`src/rtl/coin_validator_if.sv`:
```
// Coin-path signal bundle between the coin validator and its environment.
// The slave modport is the validator's view; master drives the sensor and casher side.
interface coin_validator_if;
    logic       coin_sensor;
    logic       accept_en;
    logic       coin_reject;
    logic       coin_insert;
    logic [2:0] inserted_coin;
    logic       return_gate;
    logic       coin_jam;

    modport master (
        output coin_sensor,
        output accept_en,
        output coin_reject,
        input  coin_insert,
        input  inserted_coin,
        input  return_gate,
        input  coin_jam
    );

    modport slave (
        input  coin_sensor,
        input  accept_en,
        input  coin_reject,
        output coin_insert,
        output inserted_coin,
        output return_gate,
        output coin_jam
    );
endinterface

```
`src/rtl/coin_validator.sv`:
```
// Coin validator: synchronizes and debounces the chute sensor, measures the blocked
// pulse width, classifies the coin and either hands it to the casher or returns it.
module coin_validator #(
    parameter int SYNC_STAGES = 2,
    parameter int DEB_CYC     = 4,
    parameter int CNT_W       = 8,
    parameter int DIME_MIN    = 8,
    parameter int DIME_MAX    = 14,
    parameter int NICKEL_MIN  = 16,
    parameter int NICKEL_MAX  = 24,
    parameter int QUARTER_MIN = 28,
    parameter int QUARTER_MAX = 40,
    parameter int GATE_CYC    = 16
) (
    input  logic             clk,
    input  logic             rst_n,
    coin_validator_if.slave  bus
);

    localparam int DEB_W  = $clog2(DEB_CYC + 1);
    localparam int GATE_W = $clog2(GATE_CYC + 1);
    localparam logic [CNT_W-1:0] CNT_MAX = {CNT_W{1'b1}};

    localparam logic [2:0] CODE_NONE    = 3'b000;
    localparam logic [2:0] CODE_NICKEL  = 3'b001;
    localparam logic [2:0] CODE_DIME    = 3'b010;
    localparam logic [2:0] CODE_QUARTER = 3'b011;

    typedef enum logic [2:0] {
        IDLE     = 3'd0,
        MEASURE  = 3'd1,
        CLASSIFY = 3'd2,
        EMIT     = 3'd3,
        RETURN   = 3'd4
    } state_t;

    // Map a measured width onto a coin code; a saturated width is never a coin.
    function automatic logic [2:0] classify_width(input logic [CNT_W-1:0] w);
        logic [2:0] code;
        if (w == CNT_MAX) begin
            code = CODE_NONE;
        end else if (w >= CNT_W'(DIME_MIN) && w <= CNT_W'(DIME_MAX)) begin
            code = CODE_DIME;
        end else if (w >= CNT_W'(NICKEL_MIN) && w <= CNT_W'(NICKEL_MAX)) begin
            code = CODE_NICKEL;
        end else if (w >= CNT_W'(QUARTER_MIN) && w <= CNT_W'(QUARTER_MAX)) begin
            code = CODE_QUARTER;
        end else begin
            code = CODE_NONE;
        end
        return code;
    endfunction

    logic [SYNC_STAGES-1:0] sync_r;
    logic [DEB_W-1:0]       deb_cnt_r;
    logic                   deb_r;
    logic                   deb_prev_r;
    logic                   deb_rise_s;

    state_t                 state_r;
    logic [CNT_W-1:0]       cnt_r;
    logic [CNT_W-1:0]       cnt_inc_s;
    logic [2:0]             code_s;
    logic [GATE_W-1:0]      gate_cnt_r;
    logic                   coin_insert_r;
    logic [2:0]             inserted_coin_r;
    logic                   return_gate_r;
    logic                   coin_jam_r;

    // Metastability synchronizer for the asynchronous sensor.
    always_ff @(posedge clk or negedge rst_n) begin
        if (!rst_n) begin
            sync_r <= '0;
        end else begin
            sync_r <= {sync_r[SYNC_STAGES-2:0], bus.coin_sensor};
        end
    end

    // Debouncer: flip the level only after DEB_CYC consecutive disagreeing samples.
    always_ff @(posedge clk or negedge rst_n) begin
        if (!rst_n) begin
            deb_r      <= 1'b0;
            deb_cnt_r  <= '0;
            deb_prev_r <= 1'b0;
        end else begin
            deb_prev_r <= deb_r;
            if (sync_r[SYNC_STAGES-1] == deb_r) begin
                deb_cnt_r <= '0;
            end else if (deb_cnt_r == DEB_W'(DEB_CYC - 1)) begin
                deb_r     <= ~deb_r;
                deb_cnt_r <= '0;
            end else begin
                deb_cnt_r <= deb_cnt_r + {{(DEB_W-1){1'b0}}, 1'b1};
            end
        end
    end

    assign deb_rise_s = deb_r & ~deb_prev_r;

    // Saturating width increment and window classification of the current width.
    always_comb begin
        cnt_inc_s = cnt_r;
        code_s    = classify_width(cnt_r);
        if (cnt_r == CNT_MAX) begin
            cnt_inc_s = cnt_r;
        end else begin
            cnt_inc_s = cnt_r + {{(CNT_W-1){1'b0}}, 1'b1};
        end
    end

    // Main coin FSM with registered outputs.
    always_ff @(posedge clk or negedge rst_n) begin
        if (!rst_n) begin
            state_r         <= IDLE;
            cnt_r           <= '0;
            gate_cnt_r      <= '0;
            coin_insert_r   <= 1'b0;
            inserted_coin_r <= CODE_NONE;
            return_gate_r   <= 1'b0;
            coin_jam_r      <= 1'b0;
        end else begin
            case (state_r)
                IDLE: begin
                    coin_insert_r <= 1'b0;
                    // A coin arriving together with a reject request takes priority.
                    if (deb_rise_s) begin
                        state_r <= MEASURE;
                        cnt_r   <= {{(CNT_W-1){1'b0}}, 1'b1};
                    end else if (bus.coin_reject) begin
                        state_r       <= RETURN;
                        gate_cnt_r    <= '0;
                        return_gate_r <= 1'b1;
                    end else begin
                        state_r <= IDLE;
                    end
                end
                MEASURE: begin
                    if (deb_r) begin
                        cnt_r      <= cnt_inc_s;
                        coin_jam_r <= (cnt_inc_s == CNT_MAX);
                    end else begin
                        state_r    <= CLASSIFY;
                        coin_jam_r <= 1'b0;
                    end
                end
                CLASSIFY: begin
                    if ((code_s != CODE_NONE) && bus.accept_en) begin
                        state_r         <= EMIT;
                        inserted_coin_r <= code_s;
                        coin_insert_r   <= 1'b1;
                    end else begin
                        state_r       <= RETURN;
                        gate_cnt_r    <= '0;
                        return_gate_r <= 1'b1;
                    end
                end
                EMIT: begin
                    state_r       <= IDLE;
                    coin_insert_r <= 1'b0;
                    cnt_r         <= '0;
                end
                RETURN: begin
                    if (gate_cnt_r == GATE_W'(GATE_CYC - 1)) begin
                        state_r       <= IDLE;
                        return_gate_r <= 1'b0;
                        gate_cnt_r    <= '0;
                        cnt_r         <= '0;
                    end else begin
                        gate_cnt_r <= gate_cnt_r + {{(GATE_W-1){1'b0}}, 1'b1};
                    end
                end
                default: begin
                    state_r       <= IDLE;
                    cnt_r         <= '0;
                    gate_cnt_r    <= '0;
                    coin_insert_r <= 1'b0;
                    return_gate_r <= 1'b0;
                    coin_jam_r    <= 1'b0;
                end
            endcase
        end
    end

    assign bus.coin_insert   = coin_insert_r;
    assign bus.inserted_coin = inserted_coin_r;
    assign bus.return_gate   = return_gate_r;
    assign bus.coin_jam      = coin_jam_r;

endmodule

```
`src/flat_wrapper.sv`:
```
// flat-port wrapper written by rule: the top's interface ports become plain ports
module coin_validator_flat 
#(
    parameter int SYNC_STAGES = 2,
    parameter int DEB_CYC     = 4,
    parameter int CNT_W       = 8,
    parameter int DIME_MIN    = 8,
    parameter int DIME_MAX    = 14,
    parameter int NICKEL_MIN  = 16,
    parameter int NICKEL_MAX  = 24,
    parameter int QUARTER_MIN = 28,
    parameter int QUARTER_MAX = 40,
    parameter int GATE_CYC    = 16
)
  (clk, rst_n, bus_coin_sensor, bus_accept_en, bus_coin_reject, bus_coin_insert, bus_inserted_coin, bus_return_gate, bus_coin_jam);
  coin_validator_if bus_i ();
  input  logic clk;
  input  logic rst_n;
  input wire logic [$bits(bus_i.coin_sensor)-1:0] bus_coin_sensor;
  input wire logic [$bits(bus_i.accept_en)-1:0] bus_accept_en;
  input wire logic [$bits(bus_i.coin_reject)-1:0] bus_coin_reject;
  output wire logic [$bits(bus_i.coin_insert)-1:0] bus_coin_insert;
  output wire logic [$bits(bus_i.inserted_coin)-1:0] bus_inserted_coin;
  output wire logic [$bits(bus_i.return_gate)-1:0] bus_return_gate;
  output wire logic [$bits(bus_i.coin_jam)-1:0] bus_coin_jam;
  assign bus_i.coin_sensor = bus_coin_sensor;
  assign bus_i.accept_en = bus_accept_en;
  assign bus_i.coin_reject = bus_coin_reject;
  assign bus_coin_insert = bus_i.coin_insert;
  assign bus_inserted_coin = bus_i.inserted_coin;
  assign bus_return_gate = bus_i.return_gate;
  assign bus_coin_jam = bus_i.coin_jam;
  coin_validator #(.SYNC_STAGES(SYNC_STAGES), .DEB_CYC(DEB_CYC), .CNT_W(CNT_W), .DIME_MIN(DIME_MIN), .DIME_MAX(DIME_MAX), .NICKEL_MIN(NICKEL_MIN), .NICKEL_MAX(NICKEL_MAX), .QUARTER_MIN(QUARTER_MIN), .QUARTER_MAX(QUARTER_MAX), .GATE_CYC(GATE_CYC)) u_core (.clk(clk), .rst_n(rst_n), .bus(bus_i));
endmodule
```
`config.mk`:
```
export PLATFORM = ihp-sg13g2
export DESIGN_NAME = coin_validator_flat
export DESIGN_NICKNAME = d
export VERILOG_FILES = /design/src/rtl/coin_validator_if.sv /design/src/rtl/coin_validator.sv /design/src/flat_wrapper.sv
export SDC_FILE = /design/constraint.sdc
export NUM_CORES = 1
export LEC_CHECK = 0
export ABC_AREA = 1
export BUFFER_PORTS_ARGS = -buffer_cell sg13g2_buf_2
export CORE_UTILIZATION = 63
export DETAILED_ROUTE_END_ITERATION = 7
export GPL_TIMING_DRIVEN = 0
export PLACE_DENSITY_LB_ADDON = 0.05
export SYNTH_ARGS = -nofsm -noshare
export SYNTH_HDL_FRONTEND = slang
export SYNTH_SLANG_ARGS = --single-unit
```
`constraint.sdc`:
```
create_clock -name clk -period 1.8 [get_ports clk]
set_input_delay 0.18 -clock clk [delete_from_list [all_inputs] [get_ports clk]]
set_output_delay 0.18 -clock clk [all_outputs]
set_load 0.05 [all_outputs]
```
# Yosys cells after proc, flatten, opt, wreduce, memory -nomap -nowiden
# Index checks and enable logic that the tools add are counted.
# word_totals
regBits	29
in_bits	5
output_inout_bits	6
elab_cells	91
# classes
n_addsub	3
magnitude_cmp	6
n_eq_ne	17
muxes	31
bitwise_logic	7
n_reduce_logical	16
# op_table
cell	n
$mux 8	4
$pmux 8 s4	1
$mux 3	10
$mux 5	4
$pmux 5 s4	1
$eq 8x8->1 const B	2
$ge 8x5->1 const B	2
$pmux 3 s4	1
$eq 3x2->1 const B	3
$add 8x1->8 const B	1
$ge 8x4->1 const B	1
$le 8x4->1 const B	1
$le 8x5->1 const B	1
$le 8x6->1 const B	1
$ne 2x1->1 const B	4
$ne 2x2->1 const B	4
$reduce_and 2->1	4
$reduce_and 4->1	2
$mux 1	6
$not 1->1	6
$add 5x1->5 const B	1
$eq 5x4->1 const B	1
$reduce_and 5->1	1
$logic_and 1x1->1	4
12 further kinds	14

# Depth between registers and ports, before layout
# Gate-level depths: netlist of run 1.
# depth
ltp_word	10
mapped_depth	12
mapped_depth_nobuf	12

# Worst setup path before layout of run 1
# No wires, ideal clock.
# synth_path
path_type	reg2reg
start	register u_core.cnt_r[0]
end	register u_core.coin_jam_r, in the netlist u_core.bus.coin_jam
setup_time_ns	0.118
t_arrival_ns	0.975
t_required_ns	1.682
slack_ns	0.707
stages_incl_launch_ff	12
path_buffers	0
synth_period_minus_slack_ns	1.093
path_cell_list	dfrbpq_1 > nand2_2 > nor2_2 > nand3_1 > inv_2 > nand2_2 > nor2_2 > inv_2 > o21ai_1 > and3_1 > nand2_1 > nand2_1
# synth_via
elab_chain_len	5
elab_cells_between_ends	6
cone_classes	add/sub: 1; eq/ne: 2; mux: 3
# synth_rtl
element	line_no	text
start: declaration	coin_validator.sv:61	logic [CNT_W-1:0] cnt_r;
start signal: assignment	coin_validator.sv:128	cnt_r <= {{(CNT_W-1){1'b0}}, 1'b1};
start signal: assignment	coin_validator.sv:139	cnt_r <= cnt_inc_s;
$add 8x1->8 / $eq 8x8->1 (equally long branches)	coin_validator.sv:107, coin_validator.sv:104	
$mux 8 *	coin_validator.sv:104	if (cnt_r == CNT_MAX) begin
$eq 8x8->1 *	coin_validator.sv:140	coin_jam_r <= (cnt_inc_s == CNT_MAX);
$mux 1 *	coin_validator.sv:138	if (deb_r) begin
$pmux 1 s2 *	coin_validator.sv:122	case (state_r)
end signal: assignment	coin_validator.sv:140	
end: declaration	coin_validator.sv:68	logic coin_jam_r;
# Mark *: on every way between the ends. The rest lies on a longest branch, timed or not.
# A chain may end at the register's enable or synchronous reset.

# Worst setup path after layout of run 1
# layout_path
start	register u_core.cnt_r[0]
end	register u_core.gate_cnt_r[2]
# layout_via
elab_chain_len	10
elab_cells_between_ends	18
cone_classes	order compare: 6; eq/ne: 2; mux: 4; reduce/logical: 6
# layout_rtl
element	line_no	text
$ge 8x5->1 / $le 8x6->1 (equally long branches)	coin_validator.sv:46	end else if (w >= CNT_W'(QUARTER_MIN) && w <= CNT_W'(QUARTER_MAX)) begin
$logic_and 1x1->1	coin_validator.sv:46	
$mux 2	coin_validator.sv:46	
$mux 3	coin_validator.sv:44	end else if (w >= CNT_W'(NICKEL_MIN) && w <= CNT_W'(NICKEL_MAX)) begin
$mux 3	coin_validator.sv:42	end else if (w >= CNT_W'(DIME_MIN) && w <= CNT_W'(DIME_MAX)) begin
$mux 3 *	coin_validator.sv:40	if (w == CNT_MAX) begin
$reduce_bool 3->1 *	coin_validator.sv:147	if ((code_s != CODE_NONE) && bus.accept_en) begin
$logic_and 1x1->1 *	coin_validator.sv:147	
$ne 2x2->1 (no source line) *	-	
$reduce_and 4->1 (no source line) *	-	
end signal: assignment	coin_validator.sv:169	gate_cnt_r <= gate_cnt_r + {{(GATE_W-1){1'b0}}, 1'b1};
end: declaration	coin_validator.sv:64	logic [GATE_W-1:0] gate_cnt_r;
# Marks and branches as above.

==> flow_summary.toml, run 1 <==
[grt]
grt_max_degree = 9
grt_pass1_wl_um = 6590
grt_pass1_vias = 1188
antenna_found_initial = 0
overflow = 0
track_usage_pct = 6.27

[synthesis]
synth_fp_nets = 179
synthesis.area_um2 = 2590
synth_area_leaders = "dfrbpq_1 (53%), nand2_1 (10%), o21ai_1 (7.0%)"
synth_common_cells = "nand2_1 (36), dfrbpq_1 (28), inv_1 (23), o21ai_1 (20), nor2_1 (17)"
synthFlopType = "dfrbpq_1"
yosysMostFrequentCell = "nand2_1"
synthCells = 174
postSynthAreaPerCell_um2 = 14.9
synth_cell_types = 24
synth_top_area_share_pct = 52.9
ys_ff_latch = 28
synth.largest_area_cell = "dfrbpq_1"
synth_seq_area_share_pct = 52.9
yosys_warnings = 1

[die]
core_area_um2 = 3860
n_tap_cell = 0
io_pins = 11
die_x_um = 99.1
std_cell_rows = 16
dieArea_um2 = 9830
initial_core_util_pct = 67.1
die_y_um = 99.1

[sta]
rsz0062_at_grt = "no"
final_max_slew_viol_count = 0
setup_viol = 0
setup_ws_ps = 262
setup_tns_ps = 0
fmax_mhz = 650
hold_viol = 0
fin_skew_ps = 8.14
fin_crit_sh_pct = 85.5
period_minus_slack_ps = 1540
max_slew.worst_pin.slew_ps = 233
whs_ps = 52.4
drv_fanout = 0
relSlewSlack_pct = 90.7

[critical_path]
path_class = "flop to flop"
crit_top_cell = "nand3_1"
cp-start-kind = "flop"
slowest_delay_ps = 250
cp.arrival_ps = 1630
cp_top_family = "simple AND/OR/NAND/NOR gates"
ff2ff_path_depth = 11
path_cells = "nand2_2 -> inv_1 -> nand2_1 -> nand3_1 -> nand3_1 -> nand3_1 -> buf_8 -> buf_1 -> nand3_1 -> nand2_1 -> o21ai_1"
slowest_stage = "dfrbpq_1"
path_depth = 11
required_ps = 1890
cp.buffers_inverters = 3
cp-end-kind = "flop"
crit_fanout = 8

[hold_path]
hold_depth = 1
hold_class = "input port to flop"

[placement]
hpwl_um = 3000
routabilityCongestion = 0.468
port_buffers = 9
placed_cell_area_um2 = 2720
place_ws_ps = 338

[run_status]
outcome = "finished clean"

[power_and_ir_drop]
p_leak_nw = 83.2
p_clk_share_pct = 10.6
comb_power_share_pct = 23.5
power_frac_seq_pct = 65.9
p_per_area_nw_per_um2 = 599
p_sw_share_pct = 27.1
power.net_switching_w = 0.000449
intPower_w = 0.00121
vdd_drop_max_v = 0.00504

[clock_network]
post_cts_resized = 0
cts.sinks = 28
root_buffer = "buf_2"
clk_latency_ps = 210
cts_setup_buffers = 0
tritoncts = "done"
ctsLongestPathBuffers = 2
cts_buffers = 5
cts_hold_buffers = 0
htree_levels = 2
clkSlewWorstSetupHoldPaths_ps = 80

[finish]
nets = 201
design_area_um2 = 2760
final_layout_size_suffix_gt1_share_pct = 12.4
areaGrowthSynthToFinish_pct = 6.58
diodes = 0
utilization_pct = 71.5

[drt]
routed_wl_um = 3890
wl_per_cell_um = 20.1
via_per_inst = 5.94
drc = 0
dr.pass1.iters = 4
antenna_left = 0
vias = 1153
first_iter_violations = 95

[job]
max_cap_viol_count = 0
## metrics by stage
stage          instances  total power [W]
2_1_floorplan        174          0.00138
4_1_cts              194          0.00166
3_5_place_dp         189          0.00149
5_1_grt              194          0.00175
3_3_place_gp         183          0.00146
6_report             194          0.00165
## cell type report
cell class                 instances  area, um2
timing repair buffer              15        125
sequential                        28       1370
clock buffer                       5       45.4
multi-input combinational        117       1030
inverter                          26        147
buffer                             2       30.8
fill                             179       1100
tie                                1       7.26
## cell families (layout without fill, tap and decap cells)
logic type             Yosys count  after routing  synth area share, %
buffers and inverters           28             48                 6.86
flip-flops                      28             28                 52.9
other                            1              1                0.280
AO/OA/AOI/OAI                   29             29                 10.4
AND/OR/NAND/NOR                 82             82                 26.1
XOR/XNOR                         6              6                 3.36
## power by group through the flow
stage	Clock (W)	Combinational [W]	Sequential, W
after floorplan	0	0.000270	0.00111
after global placement	0	0.000354	0.00110
after detailed placement	0	0.000383	0.00111
after CTS	0.000182	0.000386	0.00109
after global routing	0.000199	0.000446	0.00110
final	0.000175	0.000389	0.00109
## metal layers
metal	share of wire, %	wire length, um	global-route usage (%)
Metal3	45	1760	10.0
Metal4	6.3	245	0.711
Metal2	48	1890	15.0
Metal5	0	0	0
## worst reg2reg max path, stage by stage, from the launching register on
cell and delay [ps]:
dfrbpq_1 250, nand2_2 100, inv_1 70, nand2_1 90, nand3_1 80, nand3_1 130, nand3_1 90, buf_8 80
buf_1 150, nand3_1 240, nand2_1 80, o21ai_1 60
## sequential cells by signal, indices dropped and copies added (netlist names)
register and cells:
u_core.cnt_r 8, u_core.gate_cnt_r 5, u_core.deb_cnt_r 3, u_core.state_r 3, u_core.bus.inserted_coin 2, u_core.sync_r 2, u_core.bus.coin_insert 1, u_core.bus.coin_jam 1
u_core.bus.return_gate 1, u_core.deb_prev_r 1, u_core.deb_r 1
## worst paths after layout
| check | startpoint | endpoint | slack (ps) |
|---|---|---|---|
| setup / recovery | u_core.cnt_r[0]$_DFFE_PN0P_ | u_core.gate_cnt_r[2]$_DFFE_PN0P_ | 260 |
| hold / removal | bus_coin_sensor | u_core.sync_r[0]$_DFF_PN0_ | 50 |
| setup reg to reg | u_core.cnt_r[0]$_DFFE_PN0P_ | u_core.gate_cnt_r[2]$_DFFE_PN0P_ | 260 |
| hold reg to reg | u_core.sync_r[0]$_DFF_PN0_ | u_core.sync_r[1]$_DFF_PN0_ | 210 |
| max in group asynchronous | rst_n | u_core.bus.coin_jam$_DFFE_PN0N_ | 1100 |
| min in group asynchronous | rst_n | u_core.gate_cnt_r[2]$_DFFE_PN0P_ | 340 |
## placed cells by master, fill, tap and decap left out, drive strengths merged
cell type,synthesis,routed
inv,26,26
and2,2,2
nor3,3,3
a22oi,2,2
o21ai,20,20
buf,2,22
or2,1,1
nand3,12,12
a21o,1,1
a21oi,6,6
tielo,1,1
and3,1,1
dfrbpq,28,28
nor4,1,1
xnor2,4,4
nand2b,2,2
nand2,39,39
nor2,19,19
nand4,2,2
xor2,2,2
Power figures use the tool's default switching activity.
==> inputs of run 2 (changes only) <==
--- a/config.mk
+++ b/config.mk
@@ -7,10 +7,11 @@
 export LEC_CHECK = 0
 export ABC_AREA = 1
 export BUFFER_PORTS_ARGS = -buffer_cell sg13g2_buf_2
-export CORE_UTILIZATION = 63
+export CORE_UTILIZATION = 58
 export DETAILED_ROUTE_END_ITERATION = 7
 export GPL_TIMING_DRIVEN = 0
 export PLACE_DENSITY_LB_ADDON = 0.05
+export SKIP_LAST_GASP = 1
 export SYNTH_ARGS = -nofsm -noshare
 export SYNTH_HDL_FRONTEND = slang
 export SYNTH_SLANG_ARGS = --single-unit
==> constraint.sdc (replaced) <==
create_clock -name clk -period 1.5 [get_ports clk]
set_input_delay 0.15 -clock clk [delete_from_list [all_inputs] [get_ports clk]]
set_output_delay 0.15 -clock clk [all_outputs]
set_load 0.05 [all_outputs]
==> run 2 against run 1 <==
Clock skew decreased by 2.1 ps. Flip-flop and latch count stayed put. Non-clock buffer count rose by 5. Sequential share of layout area decreased by 0.98 points. Die area increased by 5.5%. Routed wire length increased by 5.7%. Critical endpoint is now u_core.gate_cnt_r[1]$_DFFE_PN0P_. Largest cell class unchanged. Largest power group unchanged.
==> flow_summary.toml, run 2 (same netlist as run 1, synthesis figures left out) <==
[run_status]
outcome = "finished clean"

[clock_network]
cts.sinks = 28
clk_latency_ps = 210
root_buffer = "buf_2"
ctsLongestPathBuffers = 2
cts_buffers = 5
tritoncts = "done"
htree_levels = 2
clkSlewWorstSetupHoldPaths_ps = 80

[finish]
nets = 206
fin_cells = 199
fill_cells = 213
diodes = 0
layout_common_cells = "nand2_1 (36), dfrbpq_1 (24), inv_1 (23)"
areaGrowthSynthToFinish_pct = 9.31
top_register = "u_core.cnt_r"
final_layout_size_suffix_gt1_share_pct = 16.1
final_common_cell = "nand2_1"
largest_reg_flops = 8
reg_top3 = "u_core.cnt_r x8, u_core.gate_cnt_r x5"

[grt]
grt_pass1_wl_um = 6830
track_usage_pct = 5.95
grt_pass1_vias = 1156
antenna_found_initial = 0
grt_max_degree = 9
overflow = 0

[hold_path]
hp-start = "bus_coin_reject"
hold_class = "input port to flop"

[drt]
routed_wl_um = 4110
drc = 0
via_per_inst = 5.97
wl_per_cell_um = 20.7
dr_wl_metal4_um = 133
vias = 1188
metal3_length_um = 1660
dr.pass1.iters = 4
antenna_left = 0
first_iter_violations = 43
wl_metal2_um = 2320

[sta]
relSlewSlack_pct = 90.3
period_minus_slack_ps = 1380
fin_crit_sh_pct = 92.2
final_max_slew_viol_count = 0
hold_viol = 0
fin_skew_ps = 6.01
drv_fanout = 0
fmax_mhz = 723
rsz0062_at_grt = "no"
max_slew.worst_pin.slew_ps = 243
setup_tns_ps = 0
setup_viol = 0

[critical_path]
cp-start-kind = "flop"
cp-end-kind = "flop"
cp.arrival_ps = 1470
path_class = "flop to flop"
crit_start = "u_core.cnt_r[6]$_DFFE_PN0P_"
crit_fanout = 8
required_ps = 1590
reg2reg_from = "u_core.cnt_r[6]$_DFFE_PN0P_"

[power_and_ir_drop]
p_per_area_nw_per_um2 = 715
p_leak_nw = 101
vdd_drop_max_v = 0.00430

[die]
n_tap_cell = 0
io_pins = 11
die_x_um = 102
initial_core_util_pct = 60.9
dieArea_um2 = 10400
core_area_um2 = 4260
std_cell_rows = 17
die_y_um = 102

[job]
max_cap_viol_count = 0

[placement]
dp.cells = 189
routabilityCongestion = 0.473
port_buffers = 9
hpwl_um = 3220
run 2: cell type report:
type / instances / area, um2 / area share, %
Sequential cell: 28 / 1380 / 48.7
Clock buffer: 5 / 45.4 / 1.60
Buffer: 2 / 30.8 / 1.09
Inverter: 26 / 147 / 5.19
Multi-Input combinational cell: 117 / 1040 / 36.8
Tie cell: 1 / 7.26 / 0.256
Timing Repair Buffer: 20 / 180 / 6.34
run 2: layer usage:
metal   GRT usage, %  vias to the layer above  part of all wire, %
Metal5             0                        -                    0
Metal2          16.2                      525                   56
Metal1             -                      632                    -
Metal4             0                        0                  3.2
Metal3          8.67                       31                   40
run 2: worst paths after layout:
check | endpoint | slack, ps | cells past startpoint
max reg2reg | u_core.gate_cnt_r[1]$_DFFE_PN0P_ | 120 | 12
min | u_core.bus.return_gate$_DFFE_PN0P_ | 170 | 3
max | u_core.gate_cnt_r[1]$_DFFE_PN0P_ | 120 | 12
min reg2reg | u_core.sync_r[1]$_DFF_PN0_ | 210 | 0
max in group asynchronous | u_core.deb_cnt_r[0]$_DFF_PN0_ | 900 | 3
min in group asynchronous | u_core.cnt_r[4]$_DFFE_PN0P_ | 310 | 2
run 2: through the flow:
step / util (%) / setup WS (ps) / cell area, um2 / power, W / hold slack (ps)
6_report: 66.5 / 117 / 2830 / 0.00202 / 172
2_1_floorplan: - / 407 / 2590 / 0.00165 / 182
4_1_cts: 65.2 / 14.8 / 2780 / 0.00202 / 13.4
3_3_place_gp: 62.8 / 242 / 2670 / 0.00176 / 187
5_1_grt: 66.5 / 13.2 / 2830 / 0.00213 / 171
3_5_place_dp: 63.8 / -28.3 / 2720 / 0.00180 / 189
run 2: what timing repair did:
action / CTS / global route
resized for setup: 0 / 7
setup endpoints to repair: 5 / 7
hold buffers: 0 / 1
endpoints found under the hold margin: 0 / 1
setup buffers: 1 / 3
pin swaps: 1 / 2
run 2: where the power goes:
group / internal, W / switching (W) / total [W]
Sequential: 0.00122 / 0.0000846 / 0.00131
Clock: 0.0000673 / 0.000144 / 0.000211
Combinational: 0.000180 / 0.000326 / 0.000506
Total: 0.00147 / 0.000555 / 0.00202
run 2: critical path, cell delays in order (launching register included):
cell,delay (ps)
dfrbpq_1,220
nor2_2,90
inv_1,50
nor2_1,60
nand3_1,110
nand3_1,90
nand3_1,130
buf_8,110
buf_2,110
nand3_1,60
buf_4,120
nand2_1,70
nand2_1,50
==> inputs of run 3 (changes only) <==
--- a/config.mk
+++ b/config.mk
@@ -7,11 +7,12 @@
 export LEC_CHECK = 0
 export ABC_AREA = 1
 export BUFFER_PORTS_ARGS = -buffer_cell sg13g2_buf_2
-export CORE_UTILIZATION = 58
+export CELL_PAD_IN_SITES_DETAIL_PLACEMENT = 1
+export CELL_PAD_IN_SITES_GLOBAL_PLACEMENT = 1
+export CORE_UTILIZATION = 46
 export DETAILED_ROUTE_END_ITERATION = 7
 export GPL_TIMING_DRIVEN = 0
 export PLACE_DENSITY_LB_ADDON = 0.05
-export SKIP_LAST_GASP = 1
 export SYNTH_ARGS = -nofsm -noshare
 export SYNTH_HDL_FRONTEND = slang
 export SYNTH_SLANG_ARGS = --single-unit
==> run 3 against run 2 <==
Design area down 0.96%. Die area rose by 17%. Combinational power decreased by 1%. Global-route usage down 0.48 points. Clock power rose by 33%. Sequential power about the same. First-iteration DRC count is 53% higher. Worst hold slack lost 130 ps. Routed wire length rose by 7.0%. Power grew 3.4%. Setup slack worse by 22 ps. Core utilization down 14 points.
==> flow_summary.toml, run 3 (same netlist as run 1, synthesis figures left out) <==
[run_status]
outcome = "finished clean"

[critical_path]
reg2reg_from = "u_core.cnt_r[4]$_DFFE_PN0P_"
path_class = "flop to flop"
cp-start-kind = "flop"
reg2reg_slack_ps = 100
slowest_stage = "dfrbpq_1"
slowest_delay_ps = 240
required_ps = 1570
ff2ff_path_depth = 13
path_cells = "inv_2 -> nor2_1 -> nand2_1 -> nor2_1 -> a21oi_1 -> nand3_1 -> nand3_1 -> buf_8 -> buf_2 -> nand3_1 -> buf_4 -> nand2_1 -> o21ai_1"
r2r_end = "u_core.gate_cnt_r[0]$_DFFE_PN0P_"
crit_fanout = 8
crit_start = "u_core.cnt_r[4]$_DFFE_PN0P_"
crit_top_cell = "nand3_1"
cp-end-kind = "flop"
cp.arrival_ps = 1470

[sta]
rsz0062_at_grt = "no"
fmax_mhz = 712
relSlewSlack_pct = 90.1
setup_viol = 0
final_max_slew_viol_count = 0
hold_viol = 0
max_slew.worst_pin.slew_ps = 249
period_minus_slack_ps = 1400
drv_fanout = 0
fin_skew_ps = 5.69
fin_crit_sh_pct = 93.6

[die]
dieArea_um2 = 12100
n_tap_cell = 0
die_x_um = 110
io_pins = 11
initial_core_util_pct = 48.5
die_y_um = 110
core_area_um2 = 5340
std_cell_rows = 19

[hold_path]
hold_depth = 1
hold_end = "u_core.sync_r[0]$_DFF_PN0_"
hp-start = "bus_coin_sensor"
hold_class = "input port to flop"

[clock_network]
clk_latency_ps = 200
root_buffer = "buf_4"
htree_levels = 2
ctsLongestPathBuffers = 2
cts_buffers = 5
clkSlewWorstSetupHoldPaths_ps = 50
tritoncts = "done"
cts.sinks = 28

[drt]
dr.pass1.iters = 4
via_per_inst = 5.91
routed_wl_um = 4400
drc = 0
antenna_left = 0
first_iter_violations = 66
wl_per_cell_um = 22.6
vias = 1152

[finish]
nets = 202
top_register = "u_core.cnt_r"
areaGrowthSynthToFinish_pct = 8.26
layout_common_cells = "nand2_1 (36), dfrbpq_1 (28), inv_1 (23)"
final_layout_size_suffix_gt1_share_pct = 13.3
design_area_um2 = 2810
largest_reg_flops = 8
fill_cells = 386
reg_top3 = "u_core.cnt_r x8, u_core.gate_cnt_r x5"
diodes = 0
fin_cells = 195
final_common_cell = "nand2_1"

[placement]
placed_cell_area_um2 = 2720
port_buffers = 9
dp.cells = 189
hpwl_um = 3370
routabilityCongestion = 0.463

[grt]
grt_max_degree = 9
track_usage_pct = 5.47
overflow = 0
grt_pass1_vias = 1259
grt_pass1_wl_um = 7420
antenna_found_initial = 0

[power_and_ir_drop]
p_per_area_nw_per_um2 = 747
vdd_drop_max_v = 0.00505
finalPower_w = 0.00209
p_leak_nw = 149

[job]
max_cap_viol_count = 0
run 3: changes by cell type in the layout (fill, tap and decap cells not counted), sizes merged:
cell and change:
dlygate4sd3 -1, buf -3
run 3: routing by layer:
| metal | GRT usage [%] | wire length, um |
|---|---|---|
| Metal2 | 13.6 | 2360 |
| Metal3 | 8.91 | 1970 |
| Metal4 | 0 | 69 |
| Metal5 | 0 | 0 |
run 3: report_power, final:
group | internal [W] | switching (W) | total, W
combinational | 0.000175 | 0.000324 | 0.000500
sequential | 0.00123 | 0.0000876 | 0.00131
clock | 0.000124 | 0.000157 | 0.000280
run 3: critical path, delay by kind of cell, from the launching register on:
| kind | cells | cell delay, ps |
|---|---|---|
| simple gates | 7 | 530 |
| buf+inv | 4 | 390 |
| flops | 1 | 240 |
| compound gates | 2 | 100 |
run 3: how the worst max path moves through the flow:
stage / to
global placement: u_core.cnt_r[0]$_DFFE_PN0P_
floorplan: u_core.bus.coin_jam$_DFFE_PN0N_
CTS: u_core.gate_cnt_r[4]$_DFFE_PN0P_
global route: u_core.gate_cnt_r[4]$_DFFE_PN0P_
finish: u_core.gate_cnt_r[0]$_DFFE_PN0P_
detailed placement: u_core.gate_cnt_r[4]$_DFFE_PN0P_
run 3: metrics by stage:
step           hold slack (ps)  setup TNS [ps]  utilization [%]  setup WS, ps
6_report                  40.0               0             52.5          95.7
4_1_cts                   32.0               0             52.5          46.4
5_1_grt                   21.8               0             52.5          7.86
3_3_place_gp               186               0             50.0           183
3_5_place_dp               192           -11.1             50.8         -11.1
2_1_floorplan              182               0                -           407
run 3: area by class of cell:
| cell class | instances | area [um2] | share of cell area (%) |
|---|---|---|---|
| Inverter | 26 | 147 | 5.24 |
| Clock buffer | 5 | 72.6 | 2.59 |
| Timing Repair Buffer | 16 | 142 | 5.05 |
| Sequential cell | 28 | 1370 | 48.9 |
| Tie cell | 1 | 7.26 | 0.259 |
| Multi-Input combinational cell | 117 | 1030 | 36.9 |
| Buffer | 2 | 30.8 | 1.10 |
run 3: what timing repair did:
action | in CTS | in global routing
setup endpoints to repair | 5 | 5
gates cloned | 0 | 0
pin swaps | 1 | 0
setup buffers | 1 | 0
gates resized for setup | 0 | 1
hold buffers | 0 | 0
